`config.mk`:
```
export PLATFORM = ihp-sg13g2
export DESIGN_NAME = store_unit_flat
export DESIGN_NICKNAME = d
export VERILOG_FILES = /design/src/rtl/store_unit_pkg.sv /design/src/rtl/store_unit_if.sv /design/src/rtl/store_unit_align.sv /design/src/rtl/store_unit.sv /design/src/flat_wrapper.sv
export SDC_FILE = /design/constraint.sdc
export NUM_CORES = 1
export LEC_CHECK = 0
export BUFFER_PORTS_ARGS = -buffer_cell sg13g2_buf_2
export CAP_MARGIN = 20
export CORE_AREA = 20 20 173 130
export DETAILED_ROUTE_END_ITERATION = 6
export DIE_AREA = 0 0 193 150
export HOLD_SLACK_MARGIN = 0.02
export PLACE_DENSITY = 0.74
export SLEW_MARGIN = 15
export SYNTH_ARGS = -nofsm -noshare
export SYNTH_HDL_FRONTEND = slang
export SYNTH_SLANG_ARGS = --single-unit
```
`constraint.sdc`:
```
create_clock -name i_clk -period 1.53 [get_ports i_clk]
set_input_delay 0.2295 -clock i_clk [delete_from_list [all_inputs] [get_ports i_clk]]
set_output_delay 0.2295 -clock i_clk [all_outputs]
set_load 0.03 [all_outputs]
```
`src/rtl/store_unit_pkg.sv`:
```
// Shared definitions for the RV32I store path.
// STORE_UNIT_MISALIGN_EN adds the BEAT1 state used by word-crossing stores.
package store_pkg;

    localparam logic [2:0] F3_SB = 3'b000;
    localparam logic [2:0] F3_SH = 3'b001;
    localparam logic [2:0] F3_SW = 3'b010;

    typedef enum logic [2:0] {
        IDLE,
        BEAT0,
`ifdef STORE_UNIT_MISALIGN_EN
        BEAT1,
`endif
        RESP,
        ERR
    } state_e;

    function automatic logic [3:0] base_mask(input logic [2:0] funct3);
        case (funct3)
            F3_SB:   base_mask = 4'b0001;
            F3_SH:   base_mask = 4'b0011;
            F3_SW:   base_mask = 4'b1111;
            default: base_mask = 4'b0000;
        endcase
    endfunction

    function automatic logic f3_legal(input logic [2:0] funct3);
        f3_legal = (funct3 == F3_SB) || (funct3 == F3_SH) || (funct3 == F3_SW);
    endfunction

endpackage

```
`src/rtl/store_unit_if.sv`:
```
// Request and memory-write bus of the store unit.
// slave = store_unit side, master = execute stage / memory side.
interface store_unit_if #(parameter int unsigned ADDR_W = 32);

    logic              i_valid;
    logic              o_ready;
    logic [ADDR_W-1:0] i_addr;
    logic [31:0]       i_data;
    logic [2:0]        i_funct3;
    logic              o_mem_req;
    logic [ADDR_W-1:0] o_mem_addr;
    logic [31:0]       o_mem_wdata;
    logic [3:0]        o_mem_be;
    logic              i_mem_ack;
    logic              o_done;
    logic              o_err;

    modport slave (
        input  i_valid, i_addr, i_data, i_funct3, i_mem_ack,
        output o_ready, o_mem_req, o_mem_addr, o_mem_wdata, o_mem_be, o_done, o_err
    );

    modport master (
        output i_valid, i_addr, i_data, i_funct3, i_mem_ack,
        input  o_ready, o_mem_req, o_mem_addr, o_mem_wdata, o_mem_be, o_done, o_err
    );

endinterface

```
`src/rtl/store_unit_align.sv`:
```
// Combinational lane alignment: places masked store data into one or two
// word images with matching byte enables. The second image only exists
// when STORE_UNIT_MISALIGN_EN is defined.
module store_align
    import store_pkg::*;
(
    input  logic [31:0] data_i,
    input  logic [1:0]  off_i,
    input  logic [3:0]  mask_i,
    output logic [31:0] wdata0_o,
    output logic [3:0]  be0_o,
`ifdef STORE_UNIT_MISALIGN_EN
    output logic [31:0] wdata1_o,
`endif
    output logic [3:0]  be1_o
);

    logic [31:0] lane_data;
    logic [7:0]  m8;
`ifdef STORE_UNIT_MISALIGN_EN
    logic [63:0] shifted;
`endif

    // Zero the insignificant source bytes, then shift data and mask into place.
    always_comb begin
        lane_data = '0;
        for (int unsigned n = 0; n < 4; n++) begin
            lane_data[8*n +: 8] = mask_i[n] ? data_i[8*n +: 8] : 8'h00;
        end
        m8    = {4'b0000, mask_i} << off_i;
        be0_o = m8[3:0];
        be1_o = m8[7:4];
`ifdef STORE_UNIT_MISALIGN_EN
        shifted  = {32'h0, lane_data} << {off_i, 3'b000};
        wdata0_o = shifted[31:0];
        wdata1_o = shifted[63:32];
`else
        wdata0_o = lane_data << {off_i, 3'b000};
`endif
    end

endmodule

```
`src/rtl/store_unit.sv`:
```
// RV32I store unit: accepts SB/SH/SW, issues one or two aligned word writes
// over a req/ack bus, then pulses o_done (or o_err for illegal requests).
// STORE_UNIT_MISALIGN_EN: word-crossing stores are split into two beats;
// without it they are rejected with o_err and no beat is issued.
module store_unit
    import store_pkg::*;
#(
    parameter int unsigned ADDR_W = 32
) (
    input  logic         i_clk,
    input  logic         i_rst,
    store_unit_if.slave  bus
);

    state_e            state_q, state_d;
    logic              ready_q, ready_d;
    logic              req_q, req_d;
    logic [ADDR_W-1:0] addr_q, addr_d;
    logic [31:0]       wdata_q, wdata_d;
    logic [3:0]        be_q, be_d;
    logic              done_q, done_d;
    logic              err_q, err_d;
`ifdef STORE_UNIT_MISALIGN_EN
    logic [31:0]       wdata1_q, wdata1_d;
    logic [3:0]        be1_q, be1_d;
    logic [31:0]       al_wdata1;
`endif

    logic [31:0] al_wdata0;
    logic [3:0]  al_be0, al_be1;
    logic        bad_req;

    store_align u_align (
        .data_i   (bus.i_data),
        .off_i    (bus.i_addr[1:0]),
        .mask_i   (base_mask(bus.i_funct3)),
        .wdata0_o (al_wdata0),
        .be0_o    (al_be0),
`ifdef STORE_UNIT_MISALIGN_EN
        .wdata1_o (al_wdata1),
`endif
        .be1_o    (al_be1)
    );

    // Classify the incoming request as unsupported.
    always_comb begin
        bad_req = !f3_legal(bus.i_funct3);
`ifndef STORE_UNIT_MISALIGN_EN
        if ((al_be1 != 4'b0000) ||
            ((bus.i_funct3 == F3_SH) && bus.i_addr[0]) ||
            ((bus.i_funct3 == F3_SW) && (bus.i_addr[1:0] != 2'b00))) begin
            bad_req = 1'b1;
        end
`endif
    end

    // Next state and next registered outputs; bus fields are zero unless a beat is pending.
    always_comb begin
        state_d = state_q;
        ready_d = 1'b0;
        req_d   = 1'b0;
        addr_d  = '0;
        wdata_d = '0;
        be_d    = '0;
        done_d  = 1'b0;
        err_d   = 1'b0;
`ifdef STORE_UNIT_MISALIGN_EN
        wdata1_d = wdata1_q;
        be1_d    = be1_q;
`endif
        case (state_q)
            IDLE: begin
                ready_d = 1'b1;
                if (bus.i_valid && ready_q) begin
                    ready_d = 1'b0;
                    if (bad_req) begin
                        state_d = ERR;
                        err_d   = 1'b1;
                    end else begin
                        state_d = BEAT0;
                        req_d   = 1'b1;
                        addr_d  = {bus.i_addr[ADDR_W-1:2], 2'b00};
                        wdata_d = al_wdata0;
                        be_d    = al_be0;
`ifdef STORE_UNIT_MISALIGN_EN
                        wdata1_d = al_wdata1;
                        be1_d    = al_be1;
`endif
                    end
                end
            end
            BEAT0: begin
                if (bus.i_mem_ack) begin
`ifdef STORE_UNIT_MISALIGN_EN
                    if (be1_q != 4'b0000) begin
                        state_d = BEAT1;
                        req_d   = 1'b1;
                        addr_d  = addr_q + ADDR_W'(4);
                        wdata_d = wdata1_q;
                        be_d    = be1_q;
                    end else begin
                        state_d = RESP;
                        done_d  = 1'b1;
                    end
`else
                    state_d = RESP;
                    done_d  = 1'b1;
`endif
                end else begin
                    req_d   = 1'b1;
                    addr_d  = addr_q;
                    wdata_d = wdata_q;
                    be_d    = be_q;
                end
            end
`ifdef STORE_UNIT_MISALIGN_EN
            BEAT1: begin
                if (bus.i_mem_ack) begin
                    state_d = RESP;
                    done_d  = 1'b1;
                end else begin
                    req_d   = 1'b1;
                    addr_d  = addr_q;
                    wdata_d = wdata_q;
                    be_d    = be_q;
                end
            end
`endif
            RESP: begin
                state_d = IDLE;
                ready_d = 1'b1;
            end
            ERR: begin
                state_d = IDLE;
                ready_d = 1'b1;
            end
            default: begin
                state_d = IDLE;
                ready_d = 1'b1;
            end
        endcase
    end

    // State and output registers with synchronous reset.
    always_ff @(posedge i_clk) begin
        if (i_rst) begin
            state_q  <= IDLE;
            ready_q  <= 1'b1;
            req_q    <= 1'b0;
            addr_q   <= '0;
            wdata_q  <= '0;
            be_q     <= '0;
            done_q   <= 1'b0;
            err_q    <= 1'b0;
`ifdef STORE_UNIT_MISALIGN_EN
            wdata1_q <= '0;
            be1_q    <= '0;
`endif
        end else begin
            state_q  <= state_d;
            ready_q  <= ready_d;
            req_q    <= req_d;
            addr_q   <= addr_d;
            wdata_q  <= wdata_d;
            be_q     <= be_d;
            done_q   <= done_d;
            err_q    <= err_d;
`ifdef STORE_UNIT_MISALIGN_EN
            wdata1_q <= wdata1_d;
            be1_q    <= be1_d;
`endif
        end
    end

    assign bus.o_ready     = ready_q;
    assign bus.o_mem_req   = req_q;
    assign bus.o_mem_addr  = addr_q;
    assign bus.o_mem_wdata = wdata_q;
    assign bus.o_mem_be    = be_q;
    assign bus.o_done      = done_q;
    assign bus.o_err       = err_q;

endmodule
```
`src/flat_wrapper.sv`:
```
// flat-port wrapper written by rule: the top's interface ports become plain ports
module store_unit_flat import store_pkg::*;
#(
    parameter int unsigned ADDR_W = 32
)
  (i_clk, i_rst, bus_i_valid, bus_i_addr, bus_i_data, bus_i_funct3, bus_i_mem_ack, bus_o_ready, bus_o_mem_req, bus_o_mem_addr, bus_o_mem_wdata, bus_o_mem_be, bus_o_done, bus_o_err);
  store_unit_if #(.ADDR_W(ADDR_W)) bus_i ();
  input  logic i_clk;
  input  logic i_rst;
  input wire logic [$bits(bus_i.i_valid)-1:0] bus_i_valid;
  input wire logic [$bits(bus_i.i_addr)-1:0] bus_i_addr;
  input wire logic [$bits(bus_i.i_data)-1:0] bus_i_data;
  input wire logic [$bits(bus_i.i_funct3)-1:0] bus_i_funct3;
  input wire logic [$bits(bus_i.i_mem_ack)-1:0] bus_i_mem_ack;
  output wire logic [$bits(bus_i.o_ready)-1:0] bus_o_ready;
  output wire logic [$bits(bus_i.o_mem_req)-1:0] bus_o_mem_req;
  output wire logic [$bits(bus_i.o_mem_addr)-1:0] bus_o_mem_addr;
  output wire logic [$bits(bus_i.o_mem_wdata)-1:0] bus_o_mem_wdata;
  output wire logic [$bits(bus_i.o_mem_be)-1:0] bus_o_mem_be;
  output wire logic [$bits(bus_i.o_done)-1:0] bus_o_done;
  output wire logic [$bits(bus_i.o_err)-1:0] bus_o_err;
  assign bus_i.i_valid = bus_i_valid;
  assign bus_i.i_addr = bus_i_addr;
  assign bus_i.i_data = bus_i_data;
  assign bus_i.i_funct3 = bus_i_funct3;
  assign bus_i.i_mem_ack = bus_i_mem_ack;
  assign bus_o_ready = bus_i.o_ready;
  assign bus_o_mem_req = bus_i.o_mem_req;
  assign bus_o_mem_addr = bus_i.o_mem_addr;
  assign bus_o_mem_wdata = bus_i.o_mem_wdata;
  assign bus_o_mem_be = bus_i.o_mem_be;
  assign bus_o_done = bus_i.o_done;
  assign bus_o_err = bus_i.o_err;
  store_unit #(.ADDR_W(ADDR_W)) u_core (.i_clk(i_clk), .i_rst(i_rst), .bus(bus_i));
endmodule
```
### Word level (Yosys, flattened, before mapping)

Cells that the tools add are included.

| word-level totals | value |
|---|---|
| register bits after elaboration | 75 |
| input port bits | 71 |
| logic and storage cells | 62 |

| operators by class | value |
|---|---|
| equal/unequal tests | 5 |
| shifts and indexed selects | 2 |
| mux-type cells | 29 |
| bitwise gates (word level) | 3 |
| reductions and logical operators | 15 |

Operators with widths:

| kind | number |
|---|---|
| $mux W32 | 5 |
| $pmux W32 S2 | 2 |
| $mux W8 | 4 |
| $shl A32 B5 Y32 | 1 |
| $mux W4 | 3 |
| $pmux W4 S3 | 1 |
| $pmux W4 S2 | 1 |
| $shl A4 B2 Y8 | 1 |
| $mux W1 | 7 |
| $eq A3 B1 Y1 const B | 2 |
| $logic_not A3 Y1 | 2 |
| $mux W3 | 2 |
| $pmux W3 S2 | 1 |
| $logic_or A1 B1 Y1 | 4 |
| $pmux W1 S2 | 2 |
| $reduce_bool A4 Y1 | 1 |
| $eq A3 B2 Y1 const B | 1 |
| $logic_and A1 B1 Y1 | 3 |
| $not A1 Y1 | 3 |
| $reduce_or A3 Y1 | 1 |
| $mux W2 | 1 |
| $ne A2 B1 Y1 const B | 1 |
| $ne A2 B2 Y1 const B | 1 |
| $reduce_and A2 Y1 | 1 |
| other kinds (3) | 3 |

### Logic depth before layout (Yosys ltp)

Gate-level depths: netlist of run 1.

| depth | value |
|---|---|
| depth in word-level cells | 10 |
| depth in mapped cells | 7 |
| depth with buffers taken out | 4 |

### Modules after synthesis

A second synthesis of run 1 with hierarchy kept.

| second synthesis, totals | value |
|---|---|
| cell total of the unflattened synthesis | 362 |
| area total of the unflattened synthesis | 7336.8 um2 |

By module, submodules not included:

| module | instances | cells each | area an instance (um2) | seq. area each (um2) |
|---|---|---|---|---|
| store_unit | 1 | 256 | 6154.4 | 3527.2 |
| store_align | 1 | 106 | 1182.3 | 0.0 |

### Worst setup path after synthesis of run 1

No wires, ideal clock.

| path | value |
|---|---|
| path type | in2reg |
| from | in bus_i_funct3[0] |
| to | reg u_core.wdata_q[16] (netlist: u_core.bus.o_mem_wdata[16]) |
| arrival | 1.019 ns |
| data required time | 1.399 ns |
| setup slack | 0.380 ns |
| stages on the path | 5 |
| cell sequence | buf_8 > or4_1 > nor4_2 > a221oi_1 > nor3_1 |

| on the way | value |
|---|---|
| longest elaborated chain between the ends | 10 |

RTL lines:

| element | line | RTL |
|---|---|---|
| start: declaration | flat_wrapper.sv:13 | `input wire logic [$bits(bus_i.i_funct3)-1:0] bus_i_funct3;` |
| $eq A3 B2 Y1, or another cell as far along | store_unit_pkg.sv:20, store_unit_pkg.sv:29, store_unit.sv:51 |  |
| $pmux W4 S3 | store_unit_pkg.sv:20 | `case (funct3)` |
| $shl A4 B2 Y8 | store_unit_align.sv:30 | `m8 = {4'b0000, mask_i} << off_i;` |
| $reduce_bool A4 Y1 | store_unit.sv:49 | `if ((al_be1 != 4'b0000) \|\|` |
| $logic_or A1 B1 Y1 | store_unit.sv:49 |  |
| $logic_or A1 B1 Y1 | store_unit.sv:50 | `((bus.i_funct3 == F3_SH) && bus.i_addr[0]) \|\|` |
| $mux W1 | store_unit.sv:49 |  |
| $mux W32 (*) | store_unit.sv:76 | `if (bad_req) begin` |
| $mux W32 (*) | store_unit.sv:74 | `if (bus.i_valid && ready_q) begin` |
| $pmux W32 S2 (*) | store_unit.sv:71 | `case (state_q)` |
| end signal: assignment | store_unit.sv:164 | `wdata_q <= wdata_d;` |
| end: declaration | store_unit.sv:19 | `logic [31:0] wdata_q, wdata_d;` |

Mark *: on every way between the ends. The rest lies on a longest branch, timed or not.
A chain may end at the register's enable or synchronous reset.

### Final worst setup path of run 1

| path | value |
|---|---|
| from | reg u_core.state_q[0] |
| to | reg u_core.wdata_q[12] (netlist: u_core.bus.o_mem_wdata[12]) |

| on the way | value |
|---|---|
| longest elaborated chain between the ends | 2 |

RTL lines:

| element | line | RTL |
|---|---|---|
| start: declaration | store_unit.sv:15 | `state_e state_q, state_d;` |
| start signal: assignment | store_unit.sv:160 | `state_q <= state_d;` |
| $eq A3 B1 Y1 / $logic_not A3 Y1 (equally long branches) | store_unit.sv:71 |  |
| $pmux W32 S2 / $ne A2 B2 Y1 (equally long branches) | -- |  |

Several ways; a longest one is shown, not always the timed one.

==> results.md, run 1 <==
* Slew @ Worst Pin at 0.538 ns
* Fin cells at between 600 and 700
* Chip width at 193 um
* Switching pwr at approximately 0.9 mW
* Grt peak-use layer: Metal2
* Final Hold Fails at 0
* Syn_area_per_cell at 16.6 um2
* Kind of critical path: reg2reg
* Die height at 150 um
* CTS Buf Count at 17
* DRT Pass-1 Iters at 4
* Taps Inserted at 0
* GRT Util Overall at 7.99%
* Critical path peak fanout at 8
* Nets@finish at between 700 and 800
* Final Skew at approximately 0.0056 ns
* Metal2 Use GR at 17.9%
* Share of power burned in the clock network at between 40% and 50%
* Fraction of layout cells with a size suffix above 1 at approximately 27%
* Htree depth at 4
* Post-route minimum period at 1.35 ns
* Via Count at 3430
* Clock Sinks at 72
* Hold buffers post-CTS at 0
* Setup_tns at 0 ns
* Hold WC Path Type: in2reg
* Port bufs at 140
* Cell area after synthesis at 0.00641 mm2
* Area growth syn-to-layout at 42.4%
* Top cell type's share of synthesized area at roughly 55%
* Sw frac at 17.4%
* Pwr Density at 572 mW/mm2
* Slew Viols, Final at 0
* Syn Inst Count at 386
* Core area at 0.0162 mm2
* DIE AREA at 0.0290 mm2
* DR WL/cell at ~27 um
* Yosys reg bits at 72
* Yosys cell types at 29
* Comb pwr share at 7.4%
* Worst vdd ir at around 8.3 mV
* Final antenna-violating net count at 0
* # IOs at 143
* Routed WL at 17200 um
* Rel. slew slack at 78.6%
* Inserted Diodes at 0
* RSZ-0062 raised after global routing: no
* Synth top area cells: dfrbpq_1, nand2_1, a21oi_1, nand3_1, nand4_1
* Global-route Metal4 utilization at 0%
* Initial Utilization at 39.7%
* Via density at 5.39
* TritonCTS clock tree: done
* Clk root buf: buf_8
* Maximum Capacitance Violations at 0
* Post-CTS Resized at 0
* Sequential cell area fraction in the yosys report at 55.0%
* Startpoint Class: flop
* Max-fanout violation count at 1
* Outcome: finished, violations left
* Drt initial violations at between 200 and 250
* Fillers at 895
* Drt drc at 0
* Power Internal at 4.32 mW
* Crit path DAT at roughly 1.5 ns
* Data required, critical path at 1.69 ns
* First-pass GRT wire length at ~26000 um
* Worst Setup End Kind: flop
* Sequential power share at 49.9%
* DP HPWL at 14300 um
* Final period util at 88.2%
* Placed insts at ~600
* Synth area leader: dfrbpq_1
* Largest net degree at the start of global routing at 17
* Failing checks: max-fanout violations
* Fmax at 741 MHz
* Vias in the first global route at 3707
* Routability congestion estimate at 0.595
* Overflow left after global routing at 0
* Syn. warnings at 1
* Metal3 global-route usage at around 14%
* Post-CTS setup buffers at 0
* CTS clk-pin slew, worst paths at 0.03 ns
* Placement row count at 28
* Initial antenna violation count at 0
* Leak Pwr at 494 nW
* Later-pin clock latency in the skew report at 0.29 ns
* Final setup violation count at 0
* Clk buf depth at 2
==> placed cells by master (no fill, tap or decap), drive strengths merged, types with 7 or more instances in the layout <==
cell type and n:
a21oi 48, a22oi 13, buf 204, dfrbpq 72, inv 12, mux2 7, nand2 64, nand2b 10
nand3 38, nand4 18, nor2 24, nor3 10, o21ai 12, or2 7, tiehi 72
==> cell type report <==
class	instances	area [um2]	share of cell area, %
sequential	72	3530	38.6
multi-input combinational	274	2570	28.2
inverter	4	21.8	0.238
timing repair buffer	187	1680	18.4
clock inverter	8	43.5	0.477
tie	74	537	5.88
clock buffer	17	749	8.21
==> power by group through the flow <==
stage               Clock [mW]  Sequential, mW  Combinational [mW]
finish                    2.23            2.61               0.386
detailed placement           0            2.63               0.380
CTS                       2.28            2.61               0.381
floorplan                    0            2.65               0.185
global route              2.35            2.61               0.420
global placement             0            2.63               0.371
==> per-stage QoR <==
stage          total power [mW]  setup slack, ns  util [%]  area [um2]  hold slack (ns)
2_1_floorplan              2.84            0.380         -        6930            0.280
3_3_place_gp               3.00            0.159      51.6        8340            0.286
3_5_place_dp               3.01           0.0472      51.6        8340            0.291
4_1_cts                    5.27            0.211      56.5        9130           0.0848
5_1_grt                    5.38           0.0924      56.5        9130           0.0862
6_report                   5.22            0.180      56.5        9130           0.0930
==> path summary, 6_finish.rpt <==
check	to	slack, ns	startpoint	cells past startpoint
max	u_core.bus.o_mem_wdata[12]$_SDFFE_PP0P_	0.18	u_core.state_q[0]$_SDFFE_PP0P_	5
min	u_core.bus.o_mem_be[2]$_SDFFE_PP0P_	0.09	i_rst	2
max reg2reg	u_core.bus.o_mem_wdata[12]$_SDFFE_PP0P_	0.18	u_core.state_q[0]$_SDFFE_PP0P_	5
min reg2reg	u_core.bus.o_mem_addr[25]$_SDFFE_PP0P_	0.30	u_core.bus.o_mem_addr[25]$_SDFFE_PP0P_	2
==> kinds of logic (layout without fill, tap and decap cells) <==
kind of cell	after synthesis	count (layout)	synth area share (%)
buf+inv	38	216	4.64
simple gates	185	185	25.4
mux	7	7	1.98
flops	72	72	55.0
compound gates	80	80	12.2
other cells	2	74	0.226
xor+xnor	2	2	0.453
==> layer usage <==
layer / vias to the layer above / wire [um]
Metal5: - / 0
Metal4: 0 / 318
Metal3: 64 / 8590
Metal2: 1531 / 8300
Metal1: 1835 / -
==> state kept, by name (all words and copies together), names as in the netlist <==
| register | flops |
|---|---|
| u_core.bus.o_ready | 1 |
| u_core.bus.o_mem_addr | 30 |
| u_core.bus.o_mem_be | 4 |
| u_core.bus.o_mem_req | 1 |
| u_core.bus.o_done | 1 |
| u_core.bus.o_err | 1 |
| u_core.state_q | 2 |
| u_core.bus.o_mem_wdata | 32 |
==> synthesized netlist by cell type <==
master,n
nor4_2,5
nand3b_1,1
nand3_1,38
nor3_1,10
or2_1,7
a221oi_1,6
a22oi_1,13
and2_1,3
tiehi,1
nor2_2,1
nor2b_1,3
a21o_1,1
nand2_1,64
nor2_1,23
buf_2,7
inv_1,4
nor4_1,1
buf_8,1
mux2_1,7
or4_1,1
buf_1,26
xor2_1,1
dfrbpq_1,72
nand4_1,18
tielo,1
nand2b_1,10
xnor2_1,1
o21ai_1,12
a21oi_1,48
==> worst max-delay path: stages, from the launching register on <==
cell and delay [ns]:
dfrbpq_1 0.20, nand3b_1 0.13, buf_1 0.21, nor4_2 0.32
nand4_1 0.24, a21oi_1 0.12
No activity file was read; power rests on OpenSTA's default activity.
==> run 2: changes to the inputs <==
--- a/config.mk
+++ b/config.mk
@@ -7,11 +7,11 @@
 export LEC_CHECK = 0
 export BUFFER_PORTS_ARGS = -buffer_cell sg13g2_buf_2
 export CAP_MARGIN = 20
-export CORE_AREA = 20 20 173 130
+export CORE_AREA = 20 20 155 118
 export DETAILED_ROUTE_END_ITERATION = 6
-export DIE_AREA = 0 0 193 150
+export DIE_AREA = 0 0 175 138
 export HOLD_SLACK_MARGIN = 0.02
-export PLACE_DENSITY = 0.74
+export PLACE_DENSITY = 0.9
 export SLEW_MARGIN = 15
 export SYNTH_ARGS = -nofsm -noshare
 export SYNTH_HDL_FRONTEND = slang
==> run 2 against run 1 <==
The flow still finishes with violations (max-fanout violations). Sequential share of layout area increased by 1.8 points. Critical path depth unchanged. Via count increased by 4.5%. Sequential cell count unchanged. Die area decreased by 17%. Design area decreased by 4.4%. Sequential power about the same. Wire length decreased by 2.2%. Critical path type unchanged. Largest power group unchanged.
==> results.md, run 2 (same netlist as run 1, synthesis figures left out) <==
* Data required, critical path at 1.72 ns (was 1.69 ns)
* Placed insts at 611 (unchanged)
* Largest net degree at the start of global routing at 17 (unchanged)
* Outcome: finished, violations left (unchanged)
* Final antenna-violating net count at 0 (unchanged)
* DR WL/cell at 26.4 um (was 27.0 um)
* Leak Pwr at 302 nW (was 494 nW)
* Worst Setup End Kind: flop (unchanged)
* TritonCTS clock tree: done (unchanged)
* Via density at 5.63 (was 5.39)
* Via Count at 3583 (was 3430)
* Overflow left after global routing at 0 (unchanged)
* Nets@finish at 701 (unchanged)
* Routed WL at 16800 um (was 17200 um)
* First-pass GRT wire length at 25200 um (was 25500 um)
* Final core utilization at 68.7% (was 56.5%)
* Hold slack at 0.0651 ns (was 0.0930 ns)
* Final Skew at 0.00245 ns (was 0.00565 ns)
* Pwr Density at 496 mW/mm2 (was 572 mW/mm2)
* Fin cells at 636 (unchanged)
* Maximum Capacitance Violations at 0 (unchanged)
* Max reg flops at 32 (unchanged)
* Inserted Diodes at 0 (unchanged)
* Post-route minimum period at 1.33 ns (was 1.35 ns)
* Rel. slew slack at 85.9% (was 78.6%)
* Failing checks: max-fanout violations (unchanged)
* Clock Sinks at 72 (unchanged)
* Startpoint Class: flop (unchanged)
* Later-pin clock latency in the skew report at 0.34 ns (was 0.29 ns)
* Chip width at 175 um (was 193 um)
* Clk buf depth at 2 (unchanged)
* Fraction of layout cells with a size suffix above 1 at 26.3% (was 27.4%)
* Post-CTS Resized at 0 (unchanged)
* GRT Util Overall at 9.21% (was 7.99%)
* Final Hold Fails at 0 (unchanged)
* Drt drc at 0 (unchanged)
* Kind of critical path: reg2reg (unchanged)
* Setup_tns at 0 ns (unchanged)
* CTS clk-pin slew, worst paths at 0.04 ns (was 0.03 ns)
* Taps Inserted at 0 (unchanged)
* DRT Pass-1 Iters at 4 (unchanged)
* RSZ-0062 raised after global routing: no (unchanged)
* Hold WC Path Type: in2reg (unchanged)
* Final period util at 87.1% (was 88.2%)
* Fillers at 607 (was 895)
* Max-fanout violation count at 1 (unchanged)
* Crit path DAT at 1.53 ns (was 1.51 ns)
* Placement row count at 25 (was 28)
* DIE AREA at 0.0242 mm2 (was 0.0290 mm2)
* Final setup violation count at 0 (unchanged)
* Post-CTS setup buffers at 0 (unchanged)
* Initial antenna violation count at 0 (unchanged)
* Initial Utilization at 50.5% (was 39.7%)
* Most common cell after layout, fill and taps aside: buf_2 (unchanged)
* Total power at 4.33 mW (was 5.22 mW)
* Worst vdd ir at 9.48 mV (was 8.33 mV)
* Htree depth at 4 (unchanged)
* Vias in the first global route at 3707 (unchanged)
* Fmax at 750 MHz (was 741 MHz)
* Slew @ Worst Pin at 0.353 ns (was 0.538 ns)
* Flop-to-flop setup slack at 0.20 ns (was 0.18 ns)
* Hold buffers post-CTS at 0 (unchanged)
* Clk root buf: buf_4 (was buf_8)
* Critical path peak fanout at 8 (unchanged)
* CTS Buf Count at 17 (unchanged)
* Most frequent cells in the layout: buf_2, dfrbpq_1, tiehi (unchanged)
* Core area at 0.0127 mm2 (was 0.0162 mm2)
* Routability congestion estimate at 0.609 (was 0.595)
* Area growth syn-to-layout at 36.1% (was 42.4%)
* Die height at 138 um (was 150 um)
* DP HPWL at 13800 um (was 14300 um)
* Slew Viols, Final at 0 (unchanged)
* Port bufs at 140 (unchanged)
* # IOs at 143 (unchanged)
* Drt initial violations at 240 (was 205)
-- run 2: cell count changes in the layout (fill, tap and decap cells not counted) --
| cell | delta |
|---|---|
| buf_8 | +13 |
| buf_16 | -16 |
| buf_2 | -4 |
| buf_1 | +7 |
-- run 2: path summary, 6_finish.rpt --
path / startpoint / end / depth (start not counted)
worst max-delay path: u_core.state_q[0]$_SDFFE_PP0P_ / u_core.bus.o_mem_wdata[17]$_SDFFE_PP0P_ / 5
worst min-delay path: i_rst / u_core.bus.o_mem_be[2]$_SDFFE_PP0P_ / 2
worst max register to register: u_core.state_q[0]$_SDFFE_PP0P_ / u_core.bus.o_mem_wdata[17]$_SDFFE_PP0P_ / 5
worst min register to register: u_core.bus.o_mem_wdata[12]$_SDFFE_PP0P_ / u_core.bus.o_mem_wdata[12]$_SDFFE_PP0P_ / 2
-- run 2: area by class of cell --
class	instances	area (um2)	share of cell area, %
Tie cell	74	537	6.16
Sequential cell	72	3530	40.4
Timing Repair Buffer	187	1630	18.7
Multi-Input combinational cell	274	2570	29.5
Clock buffer	17	392	4.49
Clock inverter	8	43.5	0.499
Inverter	4	21.8	0.250
-- run 2: metal layers --
| layer | GRT usage [%] | wire (um) | vias to the layer above |
|---|---|---|---|
| Metal1 | - | - | 1828 |
| Metal4 | 0.0745 | 633 | 0 |
| Metal5 | 0 | 0 | - |
| Metal2 | 20.7 | 7860 | 1630 |
| Metal3 | 16.5 | 8330 | 125 |
-- run 2: per-stage QoR --
step | setup WS, ns | area (um2)
after floorplan | 0.380 | 6930
after global placement | 0.202 | 8290
after detailed placement | 0.121 | 8290
after CTS | 0.211 | 8730
after global routing | 0.107 | 8730
final | 0.197 | 8730
-- run 2: critical path, stage by stage, from the launching register on --
cell	delay, ns
dfrbpq_1	0.20
nand3b_1	0.13
buf_1	0.21
nor4_2	0.37
a221oi_1	0.15
nor3_1	0.14
-- run 2: power by group --
group	internal, mW	switching (mW)
logic	0.138	0.240
clock network	0.803	0.542
registers	2.59	0.0136
total	3.53	0.795
